<file path="config.mk">
export PLATFORM = ihp-sg13g2
export DESIGN_NAME = neopixel_strand_driver
export DESIGN_NICKNAME = d
export VERILOG_FILES = /design/src/rtl/neopixel_pkg.sv /design/src/rtl/neopixel_bit_encoder.sv /design/src/rtl/neopixel_strand_driver.sv
export SDC_FILE = /design/constraint.sdc
export NUM_CORES = 1
export LEC_CHECK = 0
export ABC_AREA = 0
export BUFFER_PORTS_ARGS = -buffer_cell sg13g2_buf_2
export CORE_MARGIN = 17
export CORE_UTILIZATION = 61
export DETAILED_ROUTE_END_ITERATION = 16
export GPL_TIMING_DRIVEN = 0
export PLACE_DENSITY = 0.82
export SETUP_SLACK_MARGIN = 0.4
export SLEW_MARGIN = 0
export SYNTH_ARGS = -nofsm -noshare
export SYNTH_HDL_FRONTEND = slang
export SYNTH_SLANG_ARGS = --single-unit
export TNS_END_PERCENT = 1
</file>
<file path="constraint.sdc">
create_clock -name clock -period 8 [get_ports clock]
set_input_delay 1.2 -clock clock [delete_from_list [all_inputs] [get_ports clock]]
set_output_delay 1.2 -clock clock [all_outputs]
set_load 0.02 [all_outputs]
</file>
<file path="src/rtl/neopixel_pkg.sv">
// Shared definitions for the NeoPixel strand driver: channel encoding,
// controller states and default WS2812 timing at a 50 MHz clock.
package neopixel_pkg;

    // Encoding of the color_index input; 3 selects no channel.
    typedef enum logic [1:0] {
        RED      = 2'd0,
        BLUE     = 2'd1,
        GREEN    = 2'd2,
        RESERVED = 2'd3
    } color_e;

    // Frame controller states.
    typedef enum logic [1:0] {
        IDLE    = 2'd0,
        SENDING = 2'd1,
        LATCH   = 2'd2
    } state_e;

    // Default timing in clock cycles (20 ns each).
    localparam int DEF_NUM_PIXELS   = 5;
    localparam int DEF_T0H          = 18;
    localparam int DEF_T1H          = 35;
    localparam int DEF_TBIT         = 63;
    localparam int DEF_LATCH_CYCLES = 2500;

    // Each pixel is shifted out as G[7:0], R[7:0], B[7:0].
    localparam int BITS_PER_PIXEL = 24;

endpackage

</file>
<file path="src/rtl/neopixel_bit_encoder.sv">
// Generates one WS2812 bit cell: data high for T1H (bit=1) or T0H (bit=0)
// cycles, then low until TBIT cycles have elapsed. done_o marks the last
// cycle of the cell so the caller can issue the next start back-to-back.
module neopixel_bit_encoder
    import neopixel_pkg::*;
#(
    parameter int T0H  = DEF_T0H,
    parameter int T1H  = DEF_T1H,
    parameter int TBIT = DEF_TBIT
) (
    input  logic clock,
    input  logic reset,
    input  logic start_i,
    input  logic bit_i,
    output logic data_o,
    output logic done_o
);

    localparam int CW = (TBIT > 1) ? $clog2(TBIT) : 1;
    localparam logic [CW-1:0] LAST_C = CW'(TBIT - 1);
    localparam logic [CW-1:0] T0H_C  = CW'(T0H);
    localparam logic [CW-1:0] T1H_C  = CW'(T1H);

    logic          busy_q, busy_d;
    logic          bit_q, bit_d;
    logic [CW-1:0] cnt_q, cnt_d;
    logic          data_q, data_d;
    logic [CW-1:0] thigh;

    // Cell sequencing: start reloads the cell, otherwise count through it.
    always_comb begin
        busy_d = busy_q;
        bit_d  = bit_q;
        cnt_d  = cnt_q;
        data_d = data_q;
        done_o = busy_q && (cnt_q == LAST_C);
        thigh  = bit_q ? T1H_C : T0H_C;
        if (start_i) begin
            busy_d = 1'b1;
            bit_d  = bit_i;
            cnt_d  = '0;
            data_d = 1'b1;
        end else if (done_o) begin
            busy_d = 1'b0;
            cnt_d  = '0;
            data_d = 1'b0;
        end else if (busy_q) begin
            cnt_d  = cnt_q + 1'b1;
            data_d = (cnt_d < thigh);
        end
    end

    // Cell registers; data_q drives the strand directly so it never glitches.
    always_ff @(posedge clock or posedge reset) begin
        if (reset) begin
            busy_q <= 1'b0;
            bit_q  <= 1'b0;
            cnt_q  <= '0;
            data_q <= 1'b0;
        end else begin
            busy_q <= busy_d;
            bit_q  <= bit_d;
            cnt_q  <= cnt_d;
            data_q <= data_d;
        end
    end

    assign data_o = data_q;

endmodule

</file>
<file path="src/rtl/neopixel_strand_driver.sv">
// Double-buffered WS2812 strand driver. Loads always land in the shadow
// buffer; an accepted send_it snapshots shadow into the active buffer, which
// is then shifted out gaplessly, followed by a low latch period.
module neopixel_strand_driver
    import neopixel_pkg::*;
#(
    parameter int NUM_PIXELS   = DEF_NUM_PIXELS,
    parameter int T0H          = DEF_T0H,
    parameter int T1H          = DEF_T1H,
    parameter int TBIT         = DEF_TBIT,
    parameter int LATCH_CYCLES = DEF_LATCH_CYCLES,
    localparam int PW          = (NUM_PIXELS > 1) ? $clog2(NUM_PIXELS) : 1
) (
    input  logic          clock,
    input  logic          reset,
    input  logic [7:0]    color_level,
    input  logic [1:0]    color_index,
    input  logic [PW-1:0] pixel_index,
    input  logic          load_color,
    input  logic          send_it,
    output logic          neo_data,
    output logic          ready_to_load,
    output logic          ready_to_send,
    output logic          frame_done
);

    localparam int TOTAL_BITS = BITS_PER_PIXEL * NUM_PIXELS;
    localparam int BW         = $clog2(TOTAL_BITS);
    localparam int LW         = (LATCH_CYCLES > 1) ? $clog2(LATCH_CYCLES) : 1;
    localparam logic [BW-1:0] LAST_BIT   = BW'(TOTAL_BITS - 1);
    localparam logic [LW-1:0] LAST_LATCH = LW'(LATCH_CYCLES - 1);
    localparam logic [PW:0]   NP_LIMIT   = (PW + 1)'(NUM_PIXELS);

    // Pixel words are {G, R, B} so bit 23 is the first bit on the wire.
    logic [23:0] shadow_q [NUM_PIXELS];
    logic [23:0] active_q [NUM_PIXELS];

    state_e        state_q, state_d;
    logic [BW-1:0] bit_cnt_q, bit_cnt_d;
    logic [PW-1:0] pix_cnt_q, pix_cnt_d;
    logic [4:0]    sub_cnt_q, sub_cnt_d;
    logic [LW-1:0] latch_cnt_q, latch_cnt_d;

    logic load_ok;
    logic copy_en;
    logic enc_start;
    logic enc_bit;
    logic enc_data;
    logic enc_done;

    assign load_ok = load_color && (color_index != RESERVED)
                     && ({1'b0, pixel_index} < NP_LIMIT);

    // Shadow buffer: writable in every state; bad channel/pixel is dropped.
    always_ff @(posedge clock or posedge reset) begin
        if (reset) begin
            for (int i = 0; i < NUM_PIXELS; i++) shadow_q[i] <= '0;
        end else if (load_ok) begin
            case (color_e'(color_index))
                GREEN:   shadow_q[pixel_index][23:16] <= color_level;
                RED:     shadow_q[pixel_index][15:8]  <= color_level;
                BLUE:    shadow_q[pixel_index][7:0]   <= color_level;
                default: ;
            endcase
        end
    end

    // Active buffer: snapshot of shadow taken when a frame starts.
    always_ff @(posedge clock or posedge reset) begin
        if (reset) begin
            for (int i = 0; i < NUM_PIXELS; i++) active_q[i] <= '0;
        end else if (copy_en) begin
            for (int i = 0; i < NUM_PIXELS; i++) active_q[i] <= shadow_q[i];
        end
    end

    // Frame controller: next state, counters and handshake outputs.
    always_comb begin
        state_d       = state_q;
        bit_cnt_d     = bit_cnt_q;
        pix_cnt_d     = pix_cnt_q;
        sub_cnt_d     = sub_cnt_q;
        latch_cnt_d   = latch_cnt_q;
        copy_en       = 1'b0;
        enc_start     = 1'b0;
        enc_bit       = 1'b0;
        ready_to_send = 1'b0;
        frame_done    = 1'b0;
        case (state_q)
            IDLE: begin
                ready_to_send = 1'b1;
                if (send_it) begin
                    // First bit comes straight from shadow: active is only
                    // written at this same edge.
                    copy_en   = 1'b1;
                    enc_start = 1'b1;
                    enc_bit   = shadow_q[0][23];
                    bit_cnt_d = '0;
                    pix_cnt_d = '0;
                    sub_cnt_d = '0;
                    state_d   = SENDING;
                end
            end
            SENDING: begin
                if (enc_done) begin
                    if (bit_cnt_q == LAST_BIT) begin
                        latch_cnt_d = '0;
                        state_d     = LATCH;
                    end else begin
                        bit_cnt_d = bit_cnt_q + 1'b1;
                        if (sub_cnt_q == 5'd23) begin
                            sub_cnt_d = '0;
                            pix_cnt_d = pix_cnt_q + 1'b1;
                        end else begin
                            sub_cnt_d = sub_cnt_q + 1'b1;
                        end
                        enc_start = 1'b1;
                        enc_bit   = active_q[pix_cnt_d][5'd23 - sub_cnt_d];
                    end
                end
            end
            LATCH: begin
                if (latch_cnt_q == LAST_LATCH) begin
                    frame_done  = 1'b1;
                    latch_cnt_d = '0;
                    state_d     = IDLE;
                end else begin
                    latch_cnt_d = latch_cnt_q + 1'b1;
                end
            end
            default: state_d = IDLE;
        endcase
    end

    // Controller state and counter registers.
    always_ff @(posedge clock or posedge reset) begin
        if (reset) begin
            state_q     <= IDLE;
            bit_cnt_q   <= '0;
            pix_cnt_q   <= '0;
            sub_cnt_q   <= '0;
            latch_cnt_q <= '0;
        end else begin
            state_q     <= state_d;
            bit_cnt_q   <= bit_cnt_d;
            pix_cnt_q   <= pix_cnt_d;
            sub_cnt_q   <= sub_cnt_d;
            latch_cnt_q <= latch_cnt_d;
        end
    end

    neopixel_bit_encoder #(
        .T0H  (T0H),
        .T1H  (T1H),
        .TBIT (TBIT)
    ) u_bit_encoder (
        .clock   (clock),
        .reset   (reset),
        .start_i (enc_start),
        .bit_i   (enc_bit),
        .data_o  (enc_data),
        .done_o  (enc_done)
    );

    assign neo_data      = enc_data;
    assign ready_to_load = 1'b1;

endmodule

</file>
# --- Word-level counts from Yosys, hierarchy flattened ---
# Index checks and enable logic that the tools add are counted.
word_totals:
  word_cells: 127
  output_inout_bits: 4
  in_bits: 17
  reg_bits: 278
classes:
  eq_ne: 14
  bitwise_logic: 2
  add_sub_neg: 6
  n_lt_le_gt_ge: 6
  reduce_logical: 15
  n_mux: 65
ops:
  columns: ["op", "n"]
  rows:
  - ["bitwise mux 120 bit", 3]
  - ["one-hot mux 120 bit (3 select lines)", 1]
  - ["demux 24 bit (select 3 bit)", 3]
  - ["binary-select mux 24 bit (select 3 bit)", 1]
  - ["2-to-1 mux 24 bit", 3]
  - ["2-to-1 mux 12 bit", 3]
  - ["2-to-1 mux 5 bit", 7]
  - ["2-to-1 mux 6 bit", 4]
  - ["one-hot mux 12 bit (2 select lines)", 1]
  - ["2-to-1 mux 3 bit", 7]
  - ["2-to-1 mux 7 bit", 3]
  - ["2-to-1 mux 1 bit", 16]
  - ["2-to-1 mux 16 bit", 1]
  - ["one-hot mux 7 bit (2 select lines)", 1]
  - ["adder 12 x 1 -> 12 bit (second input constant)", 1]
  - ["equality test 12 bit (second input constant)", 1]
  - ["inequality test 2 bit (second input constant)", 6]
  - ["one-hot mux 5 bit (2 select lines)", 1]
  - [">= comparator 4 bit (second input constant)", 2]
  - ["2-to-1 mux 2 bit", 4]
  - ["2-to-1 mux 8 bit", 1]
  - ["NOT 3 -> 4 bit", 2]
  - ["AND reduction 4 bit", 2]
  - ["adder 7 x 1 -> 7 bit (second input constant)", 1]
  - ["23 further kinds", 33]

# --- Longest topological paths before layout ---
# Gate-level depths: netlist (run 1).
depth:
  depth_word: 14
  ltp_mapped: 11
  depth_no_buf: 7

# --- Cells and area by module ---
# From an unflattened synthesis (run 1), not the netlist that was laid out.
hier_totals:
  hier_cells: 1027
  area_unflattened_um2: 23309.1
by_module_without_submodules:
  columns: ["module", "area_each_um2", "seq_area_each_um2", "instances", "cells_each"]
  rows:
  - ["neopixel_strand_driver", 22398.4, 13178.0, 1, 970]
  - ["neopixel_bit_encoder", 910.8, 440.9, 1, 57]

# --- Worst setup path before layout (run 1) ---
# No wires, ideal clock.
synth_timing:
  path_type: "input port to flip-flop"
  startpoint: "input send_it"
  endpoint: "register active_q[31] in the netlist's numbering"
  n_path_buf: 3
  slack_ps: 5858
  t_arrival_ps: 2020
  cell_stages: 6
  setup_ps: 122
  required_time_ps: 7878
  path_cell_list: "nor2b_1 -> nand2_1 -> buf_8 -> buf_1 -> buf_1 -> mux2_1"
synth_between:
  elab_chain_cells: 2
synth_lines:
  columns: ["element", "line_no", "source"]
  rows:
  - ["start, declared", "neopixel_strand_driver.sv:20", "input logic send_it,"]
  - ["2-to-1 mux 1 bit", "neopixel_strand_driver.sv:92", "if (send_it) begin"]
  - ["2-to-1 mux 1 bit", "neopixel_strand_driver.sv:89", "case (state_q)"]
  - ["end, declared", "neopixel_strand_driver.sv:36", "logic [23:0] active_q [NUM_PIXELS];"]
# Every way passes these cells.
# A chain may end at the register's enable or synchronous reset.

# --- Worst setup path in the final report (run 1) ---
layout_timing:
  startpoint: "register sub_cnt_q[1]"
  endpoint: "register u_bit_encoder.bit_q"
layout_between:
  elab_chain_cells: 14
  elab_cells_between_ends: 20
  classes_between: "add/sub: 2; eq/ne: 1; mux: 16; bitwise: 1"
layout_lines:
  columns: ["element", "line_no", "source"]
  rows:
  - ["start, declared", "neopixel_strand_driver.sv:41", "logic [4:0] sub_cnt_q, sub_cnt_d;"]
  - ["start signal, assigned", "neopixel_strand_driver.sv:147", "sub_cnt_q <= sub_cnt_d;"]
  - ["parallel branches: the longest is 9 deep, another holds adder 5 x 1 -> 5 bit", null, null]
  - ["binary-select mux 1 bit (select 5 bit) (*)", "neopixel_strand_driver.sv:118", "enc_bit = active_q[pix_cnt_d][5'd23 - sub_cnt_d];"]
  - ["2-to-1 mux 1 bit (not written as such) (*)", "neopixel_strand_driver.sv:118", null]
  - ["2-to-1 mux 1 bit (*)", "neopixel_strand_driver.sv:106", "if (bit_cnt_q == LAST_BIT) begin"]
  - ["2-to-1 mux 1 bit (*)", "neopixel_strand_driver.sv:105", "if (enc_done) begin"]
  - ["one-hot mux 1 bit (2 select lines) (*)", "neopixel_strand_driver.sv:89", null]
  - ["end signal, assigned", "neopixel_bit_encoder.sv:62", "bit_q <= bit_d;"]
  - ["end, declared", "neopixel_bit_encoder.sv:25", "logic bit_q, bit_d;"]
# Every way passes the cells marked *. The select of a mux whose other input is x is not followed.

==> impl_metrics.json, run 1 <==
{
  "vias": 8138,
  "hpwl_um": 30700,
  "power_density_mw_per_mm2": 158.6,
  "placed_area_mm2": 0.02392,
  "finalSetupTns_ps": 0,
  "fin_skew_ps": 13.51,
  "tightest_slew_ps": 446.7,
  "cts_post_setup_buffers_inserted": 0,
  "die_w_um": 228.8,
  "synth_seq_cells": 278,
  "post-synth-top-count-cell": "dfrbpq_1",
  "vdd.ir_drop.worst_uv": 3810,
  "status": "completed",
  "final_cell_area_mm2": 0.02595,
  "clock_latency_ps": 310,
  "slowest_delay_ps": 370,
  "wl_metal2_um": 21490,
  "seq_area_frac_synth_pct": 58.81,
  "cp_max_fo": 8,
  "coreArea_mm2": 0.03748,
  "min_period_ps": 2771,
  "fin_nets": 1133,
  "critPathBufInv": 6,
  "required_ps": 8180,
  "ant_nets": 0,
  "leakage_uw": 0.9370,
  "ctsHtreeMaxLevel": 3,
  "slew_headroom_pct": 82.19,
  "yosys.area.top_type_share_pct": 58.81,
  "grt_first_pass_wirelength_um": 64290,
  "drc_errors": 0,
  "crit_chain": "buf_4 -> buf_1 -> buf_4 -> buf_1 -> buf_2 -> buf_1 -> mux4_1 -> mux2_2 -> nand4_1 -> nand3_1 -> a221oi_1 -> o21ai_1",
  "cts_tree": "built",
  "dpl.cell_count": 1070,
  "io_pins": 21,
  "clk_root_buffer_cell": "buf_8",
  "finalWirelength_um": 42220,
  "yosysTopAreaCell": "dfrbpq_1",
  "place_congestion": 0.4843,
  "drv_fanout": 0,
  "drt_iter0_markers": 537,
  "wl_per_cell_um": 37.69,
  "yosysWarnings": 1,
  "slowest_stage": "buf_1",
  "fmax_mhz": 360.9,
  "layout-drive-gt1-share_pct": 9.821,
  "tapCellCount": 0,
  "hold_class": "reg -> reg",
  "stdcell_count": 1120,
  "vias_per_cell": 7.266,
  "drt_first_pass_iters": 4,
  "synthTopCellsByCount": "278 x dfrbpq_1, 250 x mux2_1, 58 x buf_1",
  "synth.area.top_cells": "dfrbpq_1 59%, mux2_1 20%, mux4_1 4.1%",
  "worstPathArrival_ps": 2950,
  "area_growth_pct": 12.05,
  "crit_type": "reg -> reg",
  "cts_buffer_depth": 3,
  "gr-total-overflow": 0,
  "hold_buffers": 0,
  "finalCritPeriodShare_pct": 34.63,
  "cpMostUsedCell": "buf_1",
  "portBuffers": 9,
  "setup_viol": 0,
  "crit_path_end_kind": "flop",
  "drv_cap": 0,
  "dieArea_mm2": 0.05237,
  "ys.flop_type": "dfrbpq_1",
  "dr_wl_metal4_um": 1733,
  "netlist_area_mm2": 0.02316,
  "nFillCells": 1500,
  "cts_resized": 0,
  "antenna_cells": 0,
  "numCtsBuffers": 44,
  "syn_nets": 985,
  "crit_family": "buffers and inverters",
  "metal3WireLength_um": 18940,
  "antenna_found_initial": 0,
  "grtUsageTotal_pct": 10.73,
  "rsz0062_at_grt": "false",
  "fp.dieH_um": 228.8,
  "start_kind": "flop",
  "postSynthCellCount": 968,
  "hold-worst-slack_ps": 297.6,
  "cts_sinks": 278,
  "synth_cell_types": 39,
  "syn_avg_cell_area_um2": 23.92,
  "initial_core_util_pct": 61.80,
  "path_clk_slew_ps": 30,
  "drv_slew": 0,
  "finalHoldViolCount": 0,
  "grt_max_degree": 9,
  "num_rows": 51,
  "grt_pass1_vias": 8536
}
area by class of cell:
cell class | count | area, um2 | area share, %
Tie cell | 1 | 7.258 | 0.02797
Clock buffer | 49 | 2027 | 7.810
Buffer | 93 | 948.9 | 3.657
Sequential cell | 278 | 13620 | 52.48
Clock inverter | 1 | 7.258 | 0.02797
Timing Repair Buffer | 102 | 756.6 | 2.916
Multi-Input combinational cell | 580 | 8493 | 32.73
Inverter | 16 | 90.72 | 0.3496
through the flow:
stage | util [%] | power [uW] | setup WS, ps
4_1_cts | 69.24 | 4111 | 5283
5_1_grt | 69.24 | 4217 | 5104
2_1_floorplan | - | 2800 | 1900
3_5_place_dp | 63.82 | 2902 | 5279
3_3_place_gp | 62.01 | 2909 | 287.5
6_report | 69.24 | 4115 | 5229
flip-flops by register name, indices dropped and copies added, names as in the netlist:
register,cells
u_bit_encoder.busy_q,1
bit_cnt_q,7
state_q,2
sub_cnt_q,5
u_bit_encoder.data_o,1
u_bit_encoder.bit_q,1
u_bit_encoder.cnt_q,6
shadow_q,120
latch_cnt_q,12
pix_cnt_q,3
active_q,120
routing by layer:
layer   part of all wire, %  global-route usage (%)  up-vias
Metal1                    -                       -     4008
Metal2                   51                   26.03     3877
Metal3                   45                   17.41      247
Metal4                  4.1                  0.3661        6
Metal5                 0.14                       0        -
layout by cell type, fill, tap and decap left out, types with 8 or more instances in the layout:
cell type,n
buf_1,151
buf_2,22
a22oi_1,12
a21oi_1,18
mux2_1,250
nor4_1,8
a221oi_1,8
dfrbpq_1,278
nand2_1,40
o21ai_1,54
nand4_1,9
and3_1,9
nor2_1,32
and2_1,10
nor2b_1,10
nor3_1,10
nand3_1,26
buf_4,12
buf_8,19
mux4_1,25
buf_16,40
nand2b_1,11
nand3b_1,9
inv_1,14
final timing paths:
check	start	to	slack (ps)	depth (start not counted)
max	sub_cnt_q[1]	u_bit_encoder.bit_q	5230	12
min	active_q[119]	active_q[119]	300	2
max reg2reg	sub_cnt_q[1]	u_bit_encoder.bit_q	5230	12
min reg2reg	active_q[119]	active_q[119]	300	2
max in group asynchronous	reset	shadow_q[61]	5640	7
min in group asynchronous	reset	active_q[53]	1630	4
worst register-to-register path: stages, from the launching register on:
cell and delay, ps:
dfrbpq_1 200, buf_4 130, buf_1 340, buf_4 230, buf_1 370, buf_2 230
buf_1 340, mux4_1 240, mux2_2 160, nand4_1 60, nand3_1 130, a221oi_1 140
o21ai_1 90
power by group:
part | total [uW] | internal (uW) | switching (uW)
combinational | 425 | 259 | 166
clock | 1220 | 807 | 408
sequential | 2470 | 2340 | 131
total | 4110 | 3410 | 705
cell families (layout without fill, tap and decap cells):
family,count (synthesis),in the layout,share of synthesized area (%)
AO/OA/AOI/OAI,97,97,4.166
XOR/XNOR,9,9,0.5641
buffers and inverters,109,261,4.489
flip-flops,278,278,58.81
multiplexers,277,277,23.87
other,1,1,0.03134
AND/OR/NAND/NOR,197,197,8.070
No activity file was read; power rests on OpenSTA's default activity.
==> run 2, diff against run 1 <==
==> constraint.sdc (replaced) <==
create_clock -name clock -period 2.73 [get_ports clock]
set_input_delay 0.4095 -clock clock [delete_from_list [all_inputs] [get_ports clock]]
set_output_delay 0.4095 -clock clock [all_outputs]
set_load 0.02 [all_outputs]
==> impl_metrics.json, run 2 (synthesized netlist as in run 1, its figures left out) <==
{
  "initial_core_util_pct": 61.80,
  "drt_first_pass_iters": 5,
  "power_density_mw_per_mm2": 464.0,
  "place_congestion": 0.4781,
  "drv_slew": 0,
  "ctsHtreeMaxLevel": 3,
  "dpl.cell_count": 1072,
  "antenna_cells": 0,
  "tapCellCount": 0,
  "clock_power_share_pct": 29.4,
  "area_growth_pct": 12.19,
  "p_sw_share_pct": 17.12,
  "slew_headroom_pct": 81.41,
  "layout_common_cells": "278 x dfrbpq_1, 250 x mux2_1, 149 x buf_1, 54 x o21ai_1",
  "power.switching_uw": 2064,
  "numCtsBuffers": 44,
  "hold_buffers": 0,
  "comb_power_share_pct": 10.4,
  "hold-worst-slack_ps": 299.9,
  "grt_max_degree": 9,
  "min_path_cells": 2,
  "wl_per_cell_um": 38.31,
  "fmax_mhz": 459.7,
  "fin_skew_ps": 6.728,
  "fin_nets": 1135,
  "finalSetupTns_ps": 0,
  "cts_buffer_depth": 3,
  "io_pins": 21,
  "setup_viol": 0,
  "metal3WireLength_um": 18840,
  "reg2reg_depth": 12,
  "drv_fanout": 0,
  "gr-total-overflow": 0,
  "layout-drive-gt1-share_pct": 10.25,
  "worstHoldStart": "active_q[119]",
  "vdd.ir_drop.worst_uv": 6651,
  "cts_tree": "built",
  "num_rows": 51,
  "min_period_ps": 2175,
  "worstPathArrival_ps": 2350,
  "grt_first_pass_wirelength_um": 64710,
  "ant_nets": 0,
  "drt_iter0_markers": 595,
  "crit_type": "reg -> reg",
  "vias": 8265,
  "vias_per_cell": 7.366,
  "rsz0062_at_grt": "false",
  "start_kind": "flop",
  "leakage_uw": 0.9391,
  "stdcell_count": 1122,
  "tightest_slew_ps": 466.0,
  "seqPwrFrac_pct": 60.1,
  "fp.dieH_um": 228.8,
  "p_int_uw": 9991,
  "worstReg2RegEnd": "u_bit_encoder.bit_q",
  "hold_class": "reg -> reg",
  "final_common_cell": "dfrbpq_1",
  "path_clk_slew_ps": 30,
  "reg2reg_from": "sub_cnt_q[1]",
  "rrSetupSlack_ps": 550,
  "grtUsageTotal_pct": 10.86,
  "critPathBufInv": 6,
  "portBuffers": 9,
  "cts_sinks": 278,
  "crit_family": "buffers and inverters",
  "drv_cap": 0,
  "hold_end": "active_q[119]",
  "required_ps": 2910,
  "coreArea_mm2": 0.03748,
  "clk_root_buffer_cell": "buf_8",
  "clock_latency_ps": 300,
  "dr_wl_metal4_um": 2271,
  "finalCritPeriodShare_pct": 79.69,
  "grt_pass1_vias": 8523,
  "cp_max_fo": 8,
  "reg_top3": "active_q: 120 flops, shadow_q: 120 flops, latch_cnt_q: 12 flops",
  "slowest_stage": "buf_2",
  "status": "completed",
  "antenna_found_initial": 0,
  "dieArea_mm2": 0.05237,
  "hpwl_um": 30410,
  "finalHoldViolCount": 0,
  "slowest_delay_ps": 230,
  "crit_path_end_kind": "flop",
  "power_uw": 12060,
  "drc_errors": 0,
  "crit_chain": "buf_4 -> buf_2 -> buf_4 -> buf_2 -> buf_2 -> buf_4 -> mux4_1 -> mux2_2 -> nand4_1 -> nand3_1 -> a221oi_1 -> o21ai_1",
  "finalWirelength_um": 42980,
  "wl_metal2_um": 21770,
  "die_w_um": 228.8
}
run 2: cell types whose count changed in the layout (fill, tap and decap cells not counted):
cell / change
inv_1: -1
buf_1: -2
buf_4: +1
inv_4: +1
buf_2: +3
run 2: timing repair:
action,4_1_cts,5_1_grt
endpoints found under the setup margin,1,1
setup buffers,0,0
resized for setup,3,2
run 2: power by group through the flow:
| stage | sequential (uW) | clock (uW) | combinational (uW) |
|---|---|---|---|
| 6_report | 7250 | 3550 | 1260 |
| 5_1_grt | 7320 | 3680 | 1350 |
| 4_1_cts | 7250 | 3560 | 1250 |
| 3_5_place_dp | 7280 | 0 | 1220 |
| 3_3_place_gp | 7270 | 0 | 1140 |
| 2_1_floorplan | 7140 | 0 | 982 |
run 2: through the flow:
step                      utilization, %  area, um2  worst slack, ps
after CTS                          69.31      25980            480.0
after global routing               69.33      25980            422.7
final                              69.33      25980            554.5
after global placement             62.03      23250            337.5
after detailed placement           63.87      23940            18.02
after floorplan                        -      23160            896.1
run 2: worst register-to-register path, stage delays in order (launching register included):
cell	delay (ps)
dfrbpq_1	190
buf_4	120
buf_2	210
buf_4	180
buf_2	230
buf_2	190
buf_4	190
mux4_1	170
mux2_2	160
nand4_1	60
nand3_1	130
a221oi_1	150
o21ai_1	80
run 2: cell type report:
class / count / area [um2]
multi-input cells: 580 / 8493
plain buffers: 93 / 948.9
repair buffers: 104 / 783.8
clock inverters: 1 / 7.258
inverters: 16 / 96.16
flip-flops and latches: 278 / 13620
clock buffers: 49 / 2027
tie cells: 1 / 7.258
fillers: 1492 / 11490
run 2: how the worst max path moves through the flow:
stage,from,end,depth (start not counted),slack (ps)
final,sub_cnt_q[1],u_bit_encoder.bit_q,12,550
after global routing,sub_cnt_q[1],u_bit_encoder.bit_q,12,420
after CTS,sub_cnt_q[0],u_bit_encoder.bit_q,10,480
after detailed placement,sub_cnt_q[1],u_bit_encoder.bit_q,12,20
after global placement,reset,u_bit_encoder.cnt_q[4],2,340
after floorplan,reset,active_q[0],1,900
run 2: metal layers:
layer / vias up / part of all wire, % / GRT usage [%]
Metal1: 4017 / - / -
Metal5: - / 0.23 / 0
Metal4: 17 / 5.3 / 0.6572
Metal3: 294 / 44 / 17.00
Metal2: 3937 / 51 / 26.85
==> run 3, diff against run 2 <==
==> constraint.sdc (replaced) <==
create_clock -name clock -period 2.1 [get_ports clock]
set_input_delay 0.315 -clock clock [delete_from_list [all_inputs] [get_ports clock]]
set_output_delay 0.315 -clock clock [all_outputs]
set_load 0.02 [all_outputs]
==> impl_metrics.json, run 3 (synthesized netlist as in run 1, its figures left out) <==
{
  "status": "completed",
  "cts_sinks": 278,
  "path_clk_slew_ps": 30,
  "vdd.ir_drop.worst_uv": 6000,
  "finalWirelength_um": 42580,
  "fp.dieH_um": 228.8,
  "slew_headroom_pct": 84.78,
  "num_rows": 51,
  "post-place-ws_ps": -652.5,
  "drt_iter0_markers": 541,
  "clock_latency_ps": 310,
  "reg_top3": "active_q: 120 flops, shadow_q: 120 flops, latch_cnt_q: 12 flops",
  "fmax_mhz": 589.4,
  "portBuffers": 9,
  "rsz0062_at_grt": "true",
  "fin_nets": 1140,
  "vias_per_cell": 7.314,
  "vias": 8243,
  "drv_slew": 0,
  "gr-total-overflow": 0,
  "required_ps": 2280,
  "seq_area_mm2": 0.01362,
  "grtUsageTotal_pct": 10.71,
  "dpl.cell_count": 1072,
  "die_w_um": 228.8,
  "layout_common_cells": "277 x dfrbpq_1, 250 x mux2_1, 144 x buf_1, 54 x o21ai_1",
  "clk_root_buffer_cell": "buf_8",
  "place_congestion": 0.4913,
  "crit_type": "reg -> reg",
  "fin_skew_ps": 8.905,
  "hold_buffers": 0,
  "finalHoldViolCount": 0,
  "area_growth_pct": 12.97,
  "tapCellCount": 0,
  "min_period_ps": 1697,
  "grt_max_degree": 9,
  "stdcell_count": 1127,
  "cp_max_fo": 8,
  "grt_pass1_vias": 8486,
  "layout-drive-gt1-share_pct": 11.36,
  "hpwl_um": 30830,
  "ctsHtreeMaxLevel": 3,
  "initial_core_util_pct": 61.80,
  "numCtsBuffers": 44,
  "leakage_uw": 0.9365,
  "start_kind": "flop",
  "hold_class": "in -> reg",
  "finalWorstSetupSlack_ps": 403.3,
  "setup_viol": 0,
  "drc_errors": 0,
  "final_util_pct": 69.81,
  "hold-worst-slack_ps": 226.6,
  "multi_input_area_mm2": 0.008493,
  "drv_fanout": 0,
  "tightest_slew_ps": 381.7,
  "antenna_cells": 0,
  "power_density_mw_per_mm2": 598.8,
  "dieArea_mm2": 0.05237,
  "cts_tree": "built",
  "cts_buffer_depth": 3,
  "antenna_found_initial": 0,
  "finalCritPeriodShare_pct": 80.79,
  "final_common_cell": "dfrbpq_1",
  "nFillCells": 1451,
  "ant_nets": 0,
  "drt_first_pass_iters": 5,
  "grt_first_pass_wirelength_um": 64070,
  "worstPathArrival_ps": 1870,
  "io_pins": 21,
  "crit_path_end_kind": "flop",
  "coreArea_mm2": 0.03748,
  "wl_per_cell_um": 37.78,
  "drv_cap": 0
}
run 3: changes by cell type in the layout (fill, tap and decap cells not counted), sizes merged:
cell / delta
buf: +5
run 3: worst paths after layout:
check / end / depth (start not counted) / from / slack [ps]
max: u_bit_encoder.bit_q / 10 / sub_cnt_q[1] / 400
min: state_q[0] / 3 / send_it / 230
max reg2reg: u_bit_encoder.bit_q / 10 / sub_cnt_q[1] / 400
min reg2reg: active_q[6] / 1 / shadow_q[6] / 310
max in group asynchronous: active_q[75] / 7 / reset / 610
min in group asynchronous: shadow_q[54] / 4 / reset / 730
run 3: critical path: stages, from the launching register on:
cell and delay [ps]:
dfrbpq_2 200, buf_8 90, buf_8 100, buf_2 150, buf_4 190, mux4_1 220
nand3b_1 130, o21ai_1 80, a221oi_1 120, a221oi_1 180, o21ai_1 100
run 3: layout make-up:
| class | count | area share [%] |
|---|---|---|
| buffer | 93 | 3.779 |
| clock buffer | 49 | 7.746 |
| clock inverter | 1 | 0.02774 |
| inverter | 16 | 0.4022 |
| multi-input combinational | 580 | 32.46 |
| sequential | 278 | 52.06 |
| tie | 1 | 0.02774 |
| timing repair buffer | 109 | 3.495 |
run 3: per-layer routing:
layer	global-route usage [%]	up-vias	wire, um
Metal3	17.15	254	18770
Metal1	-	4035	-
Metal2	26.19	3945	21880
Metal4	0.4825	9	1858
Metal5	0	-	67
run 3: report_power, final:
group	internal [uW]	switching [uW]	total, uW
sequential	8930	500	9430
combinational	994	638	1630
clock	3070	1530	4610
run 3: what timing repair did:
action                     in CTS  in global routing
setup endpoints to repair       8                 17
pin swaps                       3                  5
resized for setup              26                  7
setup buffers                   3                  2
run 3: metrics by stage:
| step | TNS, ps | total power (uW) | area (um2) |
|---|---|---|---|
| 3_3_place_gp | 0 | 10920 | 23250 |
| 6_report | 0 | 15670 | 26160 |
| 5_1_grt | 0 | 16060 | 26160 |
| 4_1_cts | 0 | 15650 | 26130 |
| 2_1_floorplan | 0 | 10550 | 23170 |
| 3_5_place_dp | -672.5 | 11060 | 23940 |
